===== src/rtl/reg_write_arbiter.sv =====
// Four-requester write arbiter that owns one shared WIDTH-bit register.
// Define ROUND_ROBIN_EN for round-robin arbitration; the default build uses fixed priority (req[0] first).
module reg_write_arbiter #(
  parameter int WIDTH = 8
) (
  input  logic               clk,
  input  logic               reset,
  input  logic [3:0]         req,
  input  logic [4*WIDTH-1:0] din,
  output logic [3:0]         gnt,
  output logic               ack,
  output logic [WIDTH-1:0]   q,
  output logic               busy,
  output logic [7:0]         wr_count,
  output logic [1:0]         dbg_state
);

  // Handshake: a requester holds req[i] high until it sees ack. The write happens on
  // the edge entering LOAD, ack is high during LOAD, and gnt stays high until req[i] drops.
  // Dropping req[i] while in GRANT aborts without writing.
  typedef enum logic [1:0] {
    ST_IDLE    = 2'd0,
    ST_GRANT   = 2'd1,
    ST_LOAD    = 2'd2,
    ST_RELEASE = 2'd3
  } state_t;

  state_t           r_state;
  state_t           w_state_nxt;
  logic [3:0]       r_gnt;
  logic [1:0]       r_winner;
  logic             r_ack;
  logic [WIDTH-1:0] r_q;
  logic [7:0]       r_count;

  logic [1:0]       w_base;
  logic [1:0]       w_win;
  logic [1:0]       w_idx;
  logic             w_load;
  logic [WIDTH-1:0] w_din_sel;

`ifdef ROUND_ROBIN_EN
  logic [1:0] r_ptr;

  assign w_base = r_ptr;

  always_ff @(posedge clk or negedge reset) begin
    if (!reset) begin
      r_ptr <= 2'd0;
    end else if (w_load) begin
      r_ptr <= r_winner + 2'd1;
    end
  end
`else
  assign w_base = 2'd0;
`endif

  // Walk the offsets from the far end so the request closest to w_base wins.
  always_comb begin
    w_win = 2'd0;
    w_idx = 2'd0;
    for (int k = 3; k >= 0; k--) begin
      w_idx = w_base + 2'(k);
      if (req[w_idx]) begin
        w_win = w_idx;
      end
    end
  end

  always_comb begin
    w_din_sel = '0;
    for (int i = 0; i < 4; i++) begin
      if (r_winner == 2'(i)) begin
        w_din_sel = din[i*WIDTH +: WIDTH];
      end
    end
  end

  assign w_load = (r_state == ST_GRANT) && req[r_winner];

  always_ff @(posedge clk or negedge reset) begin
    if (!reset) begin
      r_state <= ST_IDLE;
    end else begin
      r_state <= w_state_nxt;
    end
  end

  always_comb begin
    w_state_nxt = r_state;
    case (r_state)
      ST_IDLE:    if (|req) w_state_nxt = ST_GRANT;
      ST_GRANT:   w_state_nxt = req[r_winner] ? ST_LOAD : ST_IDLE;
      ST_LOAD:    w_state_nxt = ST_RELEASE;
      ST_RELEASE: if (!req[r_winner]) w_state_nxt = ST_IDLE;
      default:    w_state_nxt = ST_IDLE;
    endcase
  end

  always_ff @(posedge clk or negedge reset) begin
    if (!reset) begin
      r_gnt    <= 4'b0000;
      r_winner <= 2'd0;
      r_ack    <= 1'b0;
      r_q      <= '0;
      r_count  <= 8'd0;
    end else begin
      r_ack <= w_load;
      if (w_load) begin
        r_q     <= w_din_sel;
        r_count <= r_count + 8'd1;
      end
      case (r_state)
        ST_IDLE: begin
          if (|req) begin
            r_gnt    <= 4'b0001 << w_win;
            r_winner <= w_win;
          end
        end
        ST_GRANT:   if (!req[r_winner]) r_gnt <= 4'b0000;
        ST_RELEASE: if (!req[r_winner]) r_gnt <= 4'b0000;
        default: ;
      endcase
    end
  end

  assign gnt       = r_gnt;
  assign ack       = r_ack;
  assign q         = r_q;
  assign busy      = (r_state != ST_IDLE);
  assign wr_count  = r_count;
  assign dbg_state = r_state;

endmodule

===== config.mk =====
export PLATFORM = asap7
export DESIGN_NAME = reg_write_arbiter
export DESIGN_NICKNAME = d
export VERILOG_FILES = /design/src/rtl/reg_write_arbiter.sv
export SDC_FILE = /design/constraint.sdc
export NUM_CORES = 1
export LEC_CHECK = 0
export ABC_CLOCK_PERIOD_IN_PS = 350
export BUFFER_PORTS_ARGS = -buffer_cell BUFx2_ASAP7_75t_R
export CORE_MARGIN = 1.2
export CORE_UTILIZATION = 55
export CORNER = BC
export CTS_BUF_LIST = BUFx4_ASAP7_75t_R BUFx8_ASAP7_75t_R BUFx16f_ASAP7_75t_R
export DETAILED_ROUTE_END_ITERATION = 16
export PLACE_DENSITY_LB_ADDON = 0.3
export SYNTH_ARGS = -nofsm -noshare
export SYNTH_HDL_FRONTEND = slang
export SYNTH_SLANG_ARGS = --single-unit

===== constraint.sdc =====
# times in ps, capacitances in fF
create_clock -name clk -period 350 [get_ports clk]
set_input_delay 35 -clock clk [delete_from_list [all_inputs] [get_ports clk]]
set_output_delay 35 -clock clk [all_outputs]
set_load 2 [all_outputs]

==> impl_metrics.env, run 1 <==
export IMPL_n_fill_cell=228
export IMPL_ant_nets=0
export IMPL_drt_total_wl_um=424
export IMPL_crit_path_end_kind="flop"
export IMPL_cts_buffers=3
export IMPL_wl_per_cell_um=1.399
export IMPL_fp_row_count=23
export IMPL_r2r_cells=5
export IMPL_grt_pass1_wl_um=691
export IMPL_final_nets=296
export IMPL_skew_ps=2.779
export IMPL_setup_tns_final_ps=0
export IMPL_setup_violations_final=0
export IMPL_synth_area_per_cell_um2=0.1301
export IMPL_ys_types=29
export IMPL_report_final_hold_viol_count=0
export IMPL_crit_type="reg -> reg"
export IMPL_grt_max_degree=34
export IMPL_wl_m3_um=187
export IMPL_mostFrequentLayoutCells="61 x BUFx2, 42 x INVx1, 25 x DFFASRHQNx1, 25 x TIEHIx1, 18 x NAND2x1"
export IMPL_startpoint_type="flop"
export IMPL_max_freq_mhz=3882
export IMPL_postCtsHoldBufs=0
export IMPL_final_core_util_pct=73.80
export IMPL_ctsResizeCount=0
export IMPL_place_ws_ps=94.83
export IMPL_yosysWarnings=1
export IMPL_hp_class="in -> async"
export IMPL_yosysSeqAreaShare_pct=41.85
export IMPL_rr_startpoint="r_winner[1]"
export IMPL_worstPathMaxFanout=17
export IMPL_finalCritPeriodShare_pct=73.61
export IMPL_holdWs_ps=2.635
export IMPL_p_total_mw=0.6633
export IMPL_wl_m2_um=152
export IMPL_grtUsageTotal_pct=6.776
export IMPL_grt_pass1_vias=1591
export IMPL_drive_above_1_share_pct=39.69
export IMPL_cellPowerDensity_nw_per_um2=22710
export IMPL_worst_slack_ps=92.38
export IMPL_io_pins=62
export IMPL_drc_errors=0
export IMPL_vias=1711
export IMPL_reg2reg_to="wr_count[4]"
export IMPL_worst_slew_pin_slew_ps=127.6
export IMPL_cts_root_buf="BUFx4"
export IMPL_die_area_um2=77.72
export IMPL_cts_tree="done"
export IMPL_synthCells=174
export IMPL_multi_input_comb_area_um2=10.28
export IMPL_wl_m4_um=60
export IMPL_diodes=0
export IMPL_dp_hpwl_um=370.9
export IMPL_cap_viol_max_count=0
export IMPL_worstPathArrival_ps=286
export IMPL_portBuffers=61
export IMPL_dr_first_iter_drc_count=23
export IMPL_slew_headroom_pct=60.13
export IMPL_fp_coreArea_um2=39.57
export IMPL_ys_ff_latch=25
export IMPL_peakVddDrop_uv=7258
export IMPL_clk_latency_ps=40
export IMPL_p_leak_nw=14.16
export IMPL_routed_top_layer="M5"
export IMPL_finalCriticalPeriod_ps=257.6
export IMPL_first_pass_iters=3
export IMPL_seqCellArea_um2=9.477
export IMPL_syn_cell_area_um2=22.64
export IMPL_die_x_um=8.816
export IMPL_globalplace_congestion=0.4975
export IMPL_rsz0062_at_grt="false"
export IMPL_overflow=0
export IMPL_fp_dieH_um=8.816
export IMPL_vias_per_cell=5.647
export IMPL_start_util_pct=57.22
export IMPL_status="finished, final reports clean"
export IMPL_clk_path_buf_depth=2
export IMPL_path_clk_slew_ps=20
export IMPL_areaGrowthSynthToFinish_pct=28.97
export IMPL_htree_levels=1
export IMPL_cts_sinks=25
export IMPL_crit_required_ps=378
export IMPL_post_cts_setup_buffers=0
export IMPL_r2r_slack_ps=92
export IMPL_final_common_cell="BUFx2"
export IMPL_finalMaxSlewViolations=0
final cells by class:
cell class | count | share of cell area (%)
Clock buffer | 3 | 1.048
Clock inverter | 1 | 0.1997
Inverter | 45 | 7.239
Multi-Input combinational cell | 96 | 35.20
Sequential cell | 25 | 32.45
Tap cell | 46 | 4.593
Tie cell | 25 | 3.744
Timing Repair Buffer | 62 | 15.53
worst max-delay path: stages, from the launching register on:
cell         delay [ps]
DFFASRHQNx1          74
INVx1                35
AND3x1               25
AOI22x1              48
OR3x1                37
XNOR2x2              22
cell usage after synthesis:
library cell | n | area share [%]
INVx1 | 42 | 8.1
DFFASRHQNx1 | 25 | 42
NAND2x1 | 18 | 7.0
OA211x2 | 17 | 8.8
OAI21x1 | 12 | 6.2
OR3x1 | 8 | 3.1
OR3x2 | 5 | 2.3
AND2x2 | 4 | 1.5
AND3x1 | 4 | 1.5
AO21x1 | 4 | 1.5
BUFx2 | 4 | 1.3
BUFx6f | 3 | 1.9
NOR2x1 | 3 | 1.2
OA21x2 | 3 | 1.4
XNOR2x1 | 3 | 2.3
AO22x1 | 2 | 1.2
AO32x1 | 2 | 1.0
NOR3x1 | 2 | 1.4
OR4x1 | 2 | 0.90
XNOR2x2 | 2 | 1.4
AND2x4 | 1 | 0.64
AO21x2 | 1 | 0.45
AOI21x1 | 1 | 0.52
AOI22x1 | 1 | 0.64
INVx2 | 1 | 0.26
INVx3 | 1 | 0.32
INVx8 | 1 | 0.64
OR5x1 | 1 | 0.52
TIEHIx1 | 1 | 0.19
metal layers:
layer	track usage (%)	vias to the layer above
M2	14.29	868
M5	2.372	0
M6	0	0
M4	4.444	33
M7	0	-
M3	12.41	110
M1	-	700
registers in the layout, indices dropped and copies added, names as in the netlist:
register and flops:
wr_count 8, r_winner 2, ack 1, dbg_state 2, q 8, gnt 4
cells by family (layout without fill, tap and decap cells):
group                     after synthesis  in the layout  synth area share, %
AOI/OAI and AO/OA                      43             43                21.64
xor gates and xnor gates                5              5                3.735
buffers and inverters                  52            111                12.56
DFF                                    25             25                41.85
other                                   1             25               0.1932
and+or+nand+nor                        48             48                20.03
power by group:
part           total [mW]  internal, mW  leakage [nW]  switching (mW)
combinational       0.386         0.191          11.1           0.195
clock              0.0533        0.0217         0.261          0.0316
sequential          0.224         0.172          2.84          0.0521
total               0.663         0.384          14.2           0.279
through the flow:
step | instance area [um2] | std cells
final | 29.20 | 303
after CTS | 29.20 | 303
after global routing | 29.20 | 303
after floorplan | 23.69 | 198
after detailed placement | 28.84 | 299
after global placement | 28.84 | 299
how the worst max path moves through the flow:
stage,start,end,cells after the start
after floorplan,r_winner[1],q[2],6
after global placement,r_winner[1],wr_count[4],5
after detailed placement,r_winner[1],wr_count[4],5
after CTS,r_winner[1],wr_count[4],5
after global routing,r_winner[1],wr_count[4],5
final,r_winner[1],wr_count[4],5
Power figures use the tool's default switching activity.
==> run 2: changes to the inputs <==
- ABC_CLOCK_PERIOD_IN_PS: 350 -> 245
- CORE_UTILIZATION: 55 -> 51
- clock period: 350 -> 245 ps (I/O delays scaled with it)
==> run 2 against run 1 <==
Critical path depth increased by 1. Largest cell class unchanged. Via count fell by 0.23%. Worst setup slack got worse by 53 ps. Critical endpoint is now q[2]. Combinational power rose by 46%.
==> impl_metrics.env, run 2 (same netlist as run 1, synthesis figures left out) <==
export IMPL_drive_above_1_share_pct=40.38
export IMPL_worstPathArrival_ps=233
export IMPL_finalCritPeriodShare_pct=83.98
export IMPL_final_nets=299
export IMPL_placedInstanceArea_um2=29.07
export IMPL_crit_type="reg -> reg"
export IMPL_diodes=0
export IMPL_ant_nets=0
export IMPL_cts_sinks=25
export IMPL_finalMaxSlewViolations=0
export IMPL_seqCellArea_um2=9.477
export IMPL_die_x_um=9.063
export IMPL_dp_hpwl_um=353.5
export IMPL_path_clk_slew_ps=18
export IMPL_p_total_mw=0.9590
export IMPL_cts_root_buf="BUFx4"
export IMPL_slew_headroom_pct=75.53
export IMPL_status="finished, final reports clean"
export IMPL_grt_pass1_vias=1639
export IMPL_start_util_pct=53.04
export IMPL_setup_violations_final=0
export IMPL_p_leak_nw=14.48
export IMPL_multi_input_comb_area_um2=10.28
export IMPL_startpoint_type="flop"
export IMPL_crit_path_end_kind="flop"
export IMPL_fp_coreArea_um2=42.69
export IMPL_n_fill_cell=250
export IMPL_min_from="req[1]"
export IMPL_drc_errors=0
export IMPL_skew_ps=2.037
export IMPL_r2r_cells=6
export IMPL_cap_viol_max_count=0
export IMPL_worst_slew_pin_slew_ps=78.29
export IMPL_hold_depth=2
export IMPL_drt_total_wl_um=417
export IMPL_vias_per_cell=5.542
export IMPL_fp_row_count=24
export IMPL_r2r_slack_ps=39
export IMPL_vias=1707
export IMPL_die_area_um2=82.14
export IMPL_reg2reg_to="q[2]"
export IMPL_ctsResizeCount=0
export IMPL_crit_required_ps=272
export IMPL_fp_dieH_um=9.063
export IMPL_overflow=0
export IMPL_mostFrequentLayoutCells="62 x BUFx2, 42 x INVx1, 25 x DFFASRHQNx1, 25 x TIEHIx1, 18 x NAND2x1"
export IMPL_report_final_hold_viol_count=0
export IMPL_max_freq_mhz=4860
export IMPL_io_pins=62
export IMPL_postCtsHoldBufs=1
export IMPL_cts_tree="done"
export IMPL_peakVddDrop_uv=6025
export IMPL_areaGrowthSynthToFinish_pct=30.52
export IMPL_rr_startpoint="dbg_state[0]"
export IMPL_wl_per_cell_um=1.354
export IMPL_crit_start="dbg_state[0]"
export IMPL_clk_path_buf_depth=2
export IMPL_first_pass_iters=2
export IMPL_cellPowerDensity_nw_per_um2=32450
export IMPL_worstPathMaxFanout=10
export IMPL_finalCriticalPeriod_ps=205.8
export IMPL_portBuffers=61
export IMPL_final_common_cell="BUFx2"
export IMPL_setup_tns_final_ps=0
export IMPL_dr_first_iter_drc_count=69
export IMPL_globalplace_congestion=0.5041
export IMPL_post_cts_setup_buffers=0
export IMPL_hp_class="in -> reg"
export IMPL_design_area_um2=29.55
export IMPL_min_to="gnt[1]"
export IMPL_clk_latency_ps=40
export IMPL_grt_pass1_wl_um=710
export IMPL_htree_levels=1
export IMPL_grt_max_degree=33
export IMPL_grtUsageTotal_pct=6.741
export IMPL_cts_buffers=3
export IMPL_rsz0062_at_grt="false"
==> run 2: area by class of cell <==
cell class | count | area share, %
clock buffers | 4 | 1.381
inverters | 45 | 7.153
multi-input cells | 96 | 34.78
flip-flops and latches | 25 | 32.07
well taps | 48 | 4.736
tie cells | 25 | 3.700
repair buffers | 65 | 16.18
==> run 2: where the power goes <==
group          leakage (nW)  internal (mW)  switching, mW
clock                 0.304         0.0392         0.0440
combinational          11.3          0.274          0.291
sequential             2.84          0.246         0.0651
==> run 2: how the worst max path moves through the flow <==
stage | end | slack (ps) | depth (start not counted)
2_1_floorplan | q[2] | 62 | 6
4_1_cts | q[2] | 40 | 6
6_report | q[2] | 39 | 6
5_1_grt | q[2] | 31 | 6
3_3_place_gp | q[3] | 46 | 6
3_5_place_dp | q[2] | 43 | 6
==> run 2: metrics by stage <==
step | cells | setup slack (ps) | utilization (%) | hold WS [ps]
2_1_floorplan | 198 | 61.74 | - | 7.597
3_3_place_gp | 303 | 45.62 | 68.10 | 38.36
3_5_place_dp | 303 | 42.85 | 68.10 | 38.66
4_1_cts | 308 | 39.84 | 69.23 | 1.541
5_1_grt | 308 | 31.14 | 69.23 | 1.862
6_report | 308 | 39.25 | 69.23 | 2.633
==> run 2: critical path, stage by stage, from the launching register on <==
cell and delay [ps]:
DFFASRHQNx1 64, INVx3 15, AND3x1 21, AOI22x1 23, BUFx3 32, OR3x2 29
OAI21x1 6
==> run 2: per-layer routing <==
layer	share of wire (%)	wire, um	up-vias	track usage, %
M2	38	157	870	15.29
M6	0	0	0	0
M5	6.7	28	0	3.055
M3	41	170	102	11.37
M7	0	0	-	0
M1	-	-	705	-
M4	14	60	30	3.700
==> run 3: changes to the inputs <==
- ABC_CLOCK_PERIOD_IN_PS: 245 -> 174
- CORE_UTILIZATION: 51 -> 46
- clock period: 245 -> 174 ps (I/O delays scaled with it)
==> run 3 against run 2 <==
The flow now finishes with violations (setup timing). Global-route usage is 0.21 points lower. Critical endpoint is now q[0]. Highest routed layer unchanged. Via count grew 5.1%. Non-clock buffer count grew 17. Total power grew 53%. Critical path depth is the same. Clock power increased by 43%. Combinational power rose by 64%.
==> impl_metrics.env, run 3 (same netlist as run 1, synthesis figures left out) <==
export IMPL_globalplace_congestion=0.5119
export IMPL_drt_total_wl_um=448
export IMPL_htree_levels=1
export IMPL_r2r_slack_ps=-4
export IMPL_finalCritPeriodShare_pct=102.0
export IMPL_final_common_cell="BUFx2"
export IMPL_portBuffers=61
export IMPL_report_final_hold_viol_count=0
export IMPL_start_util_pct=48.16
export IMPL_clk_latency_ps=40
export IMPL_dr_first_iter_drc_count=26
export IMPL_cts_root_buf="BUFx4"
export IMPL_clk_path_buf_depth=2
export IMPL_overflow=0
export IMPL_holdWs_ps=6.334
export IMPL_drive_above_1_share_pct=45.49
export IMPL_areaGrowthSynthToFinish_pct=39.15
export IMPL_setup_tns_final_ps=-29.25
export IMPL_r2r_cells=6
export IMPL_crit_required_ps=201
export IMPL_die_area_um2=88.64
export IMPL_rr_startpoint="r_winner[0]"
export IMPL_fp_coreArea_um2=47.02
export IMPL_drc_errors=0
export IMPL_wl_per_cell_um=1.370
export IMPL_ant_nets=0
export IMPL_worst_slew_pin_slew_ps=68.08
export IMPL_setup_violations_final=10
export IMPL_cts_tree="done"
export IMPL_vias=1794
export IMPL_fp_row_count=25
export IMPL_worstPathMaxFanout=9
export IMPL_grt_pass1_wl_um=759
export IMPL_vias_per_cell=5.486
export IMPL_hp_class="in -> reg"
export IMPL_mostFrequentLayoutCells="67 x BUFx2, 41 x INVx1, 25 x DFFASRHQNx1, 25 x TIEHIx1, 18 x NAND2x1"
export IMPL_cellPowerDensity_nw_per_um2=46660
export IMPL_placedInstanceArea_um2=30.02
export IMPL_crit_type="reg -> reg"
export IMPL_max_freq_mhz=5633
export IMPL_p_leak_nw=16.05
export IMPL_cts_sinks=25
export IMPL_crit_start="r_winner[0]"
export IMPL_p_sw_share_pct=40.86
export IMPL_reg2reg_to="q[0]"
export IMPL_comb_power_share_pct=63.1
export IMPL_power_frac_clock_pct=8.1
export IMPL_die_x_um=9.415
export IMPL_slew_headroom_pct=78.73
export IMPL_finalCriticalPeriod_ps=177.5
export IMPL_peakVddDrop_uv=8669
export IMPL_status="complete, but fails checks"
export IMPL_path_clk_slew_ps=19
export IMPL_crit_path_end_kind="flop"
export IMPL_io_pins=62
export IMPL_startpoint_type="flop"
export IMPL_p_int_mw=0.8693
export IMPL_worstPathArrival_ps=205
export IMPL_fp_dieH_um=9.415
export IMPL_diodes=0
export IMPL_cap_viol_max_count=0
export IMPL_net_switching_power_mw=0.6006
export IMPL_seqPwrFrac_pct=28.8
export IMPL_first_pass_iters=2
export IMPL_final_nets=316
export IMPL_skew_ps=1.586
export IMPL_dp_hpwl_um=371
export IMPL_design_area_um2=31.51
export IMPL_grt_pass1_vias=1682
export IMPL_finalMaxSlewViolations=0
export IMPL_cts_buffers=3
export IMPL_worstSetupEndpoint="q[0]"
export IMPL_violations="setup timing"
export IMPL_grtUsageTotal_pct=6.536
export IMPL_worst_slack_ps=-3.541
export IMPL_rsz0062_at_grt="true"
export IMPL_grt_max_degree=33
==> run 3: what timing repair did <==
action                                 in CTS  in global routing
resized for setup                           5                  3
setup buffers                               1                  2
hold buffers                                6                  0
setup endpoints to repair                   9                 19
endpoints found under the hold margin      29                  0
pin swaps                                   2                  5
==> run 3: cell type report <==
class,count,area [um2]
clock buffer,4,0.4082
fill,273,15.51
inverter,45,2.129
multi-input combinational,96,10.66
sequential,25,9.477
tap,50,1.458
tie,25,1.094
timing repair buffer,82,6.284
==> run 3: worst min-delay path by stage <==
| stage | endpoint | from | cells after the start |
|---|---|---|---|
| finish | gnt[1] | req[1] | 3 |
| detailed placement | gnt[1] | reset | 1 |
| CTS | gnt[1] | req[1] | 3 |
| global route | gnt[1] | req[1] | 3 |
| global placement | gnt[3] | reset | 1 |
| floorplan | ack | reset | 0 |
==> run 3: power groups by stage <==
stage	combinational, mW	sequential, mW	clock (mW)
6_report	0.928	0.423	0.119
5_1_grt	0.974	0.431	0.126
4_1_cts	0.901	0.425	0.121
3_3_place_gp	0.877	0.429	0
3_5_place_dp	0.881	0.430	0
2_1_floorplan	0.673	0.424	0
==> run 3: through the flow <==
stage                     cells  utilization, %  power (mW)  setup slack, ps
after floorplan             198               -       1.097           -1.553
after global placement      315           63.85       1.306           -3.587
after detailed placement    315           63.85       1.311           -5.527
after global routing        327           67.01       1.531           -9.890
final                       327           67.01       1.470           -3.541
after CTS                   326           66.05       1.446           -3.355
==> run 3: critical path, stage by stage, from the launching register on <==
cell	delay, ps
DFFASRHQNx1	56
AND2x2	24
AO21x1	17
AOI22x1	24
BUFx6f	23
INVx8	9
OAI21x1	9
==> run 3: metal layers <==
| layer | vias up | wire (um) | GRT usage, % |
|---|---|---|---|
| M1 | 736 | - | - |
| M2 | 917 | 173 | 14.02 |
| M3 | 115 | 190 | 11.71 |
| M4 | 26 | 60 | 3.796 |
| M5 | 0 | 24 | 2.649 |
| M6 | 0 | 0 | 0 |
| M7 | - | 0 | 0 |
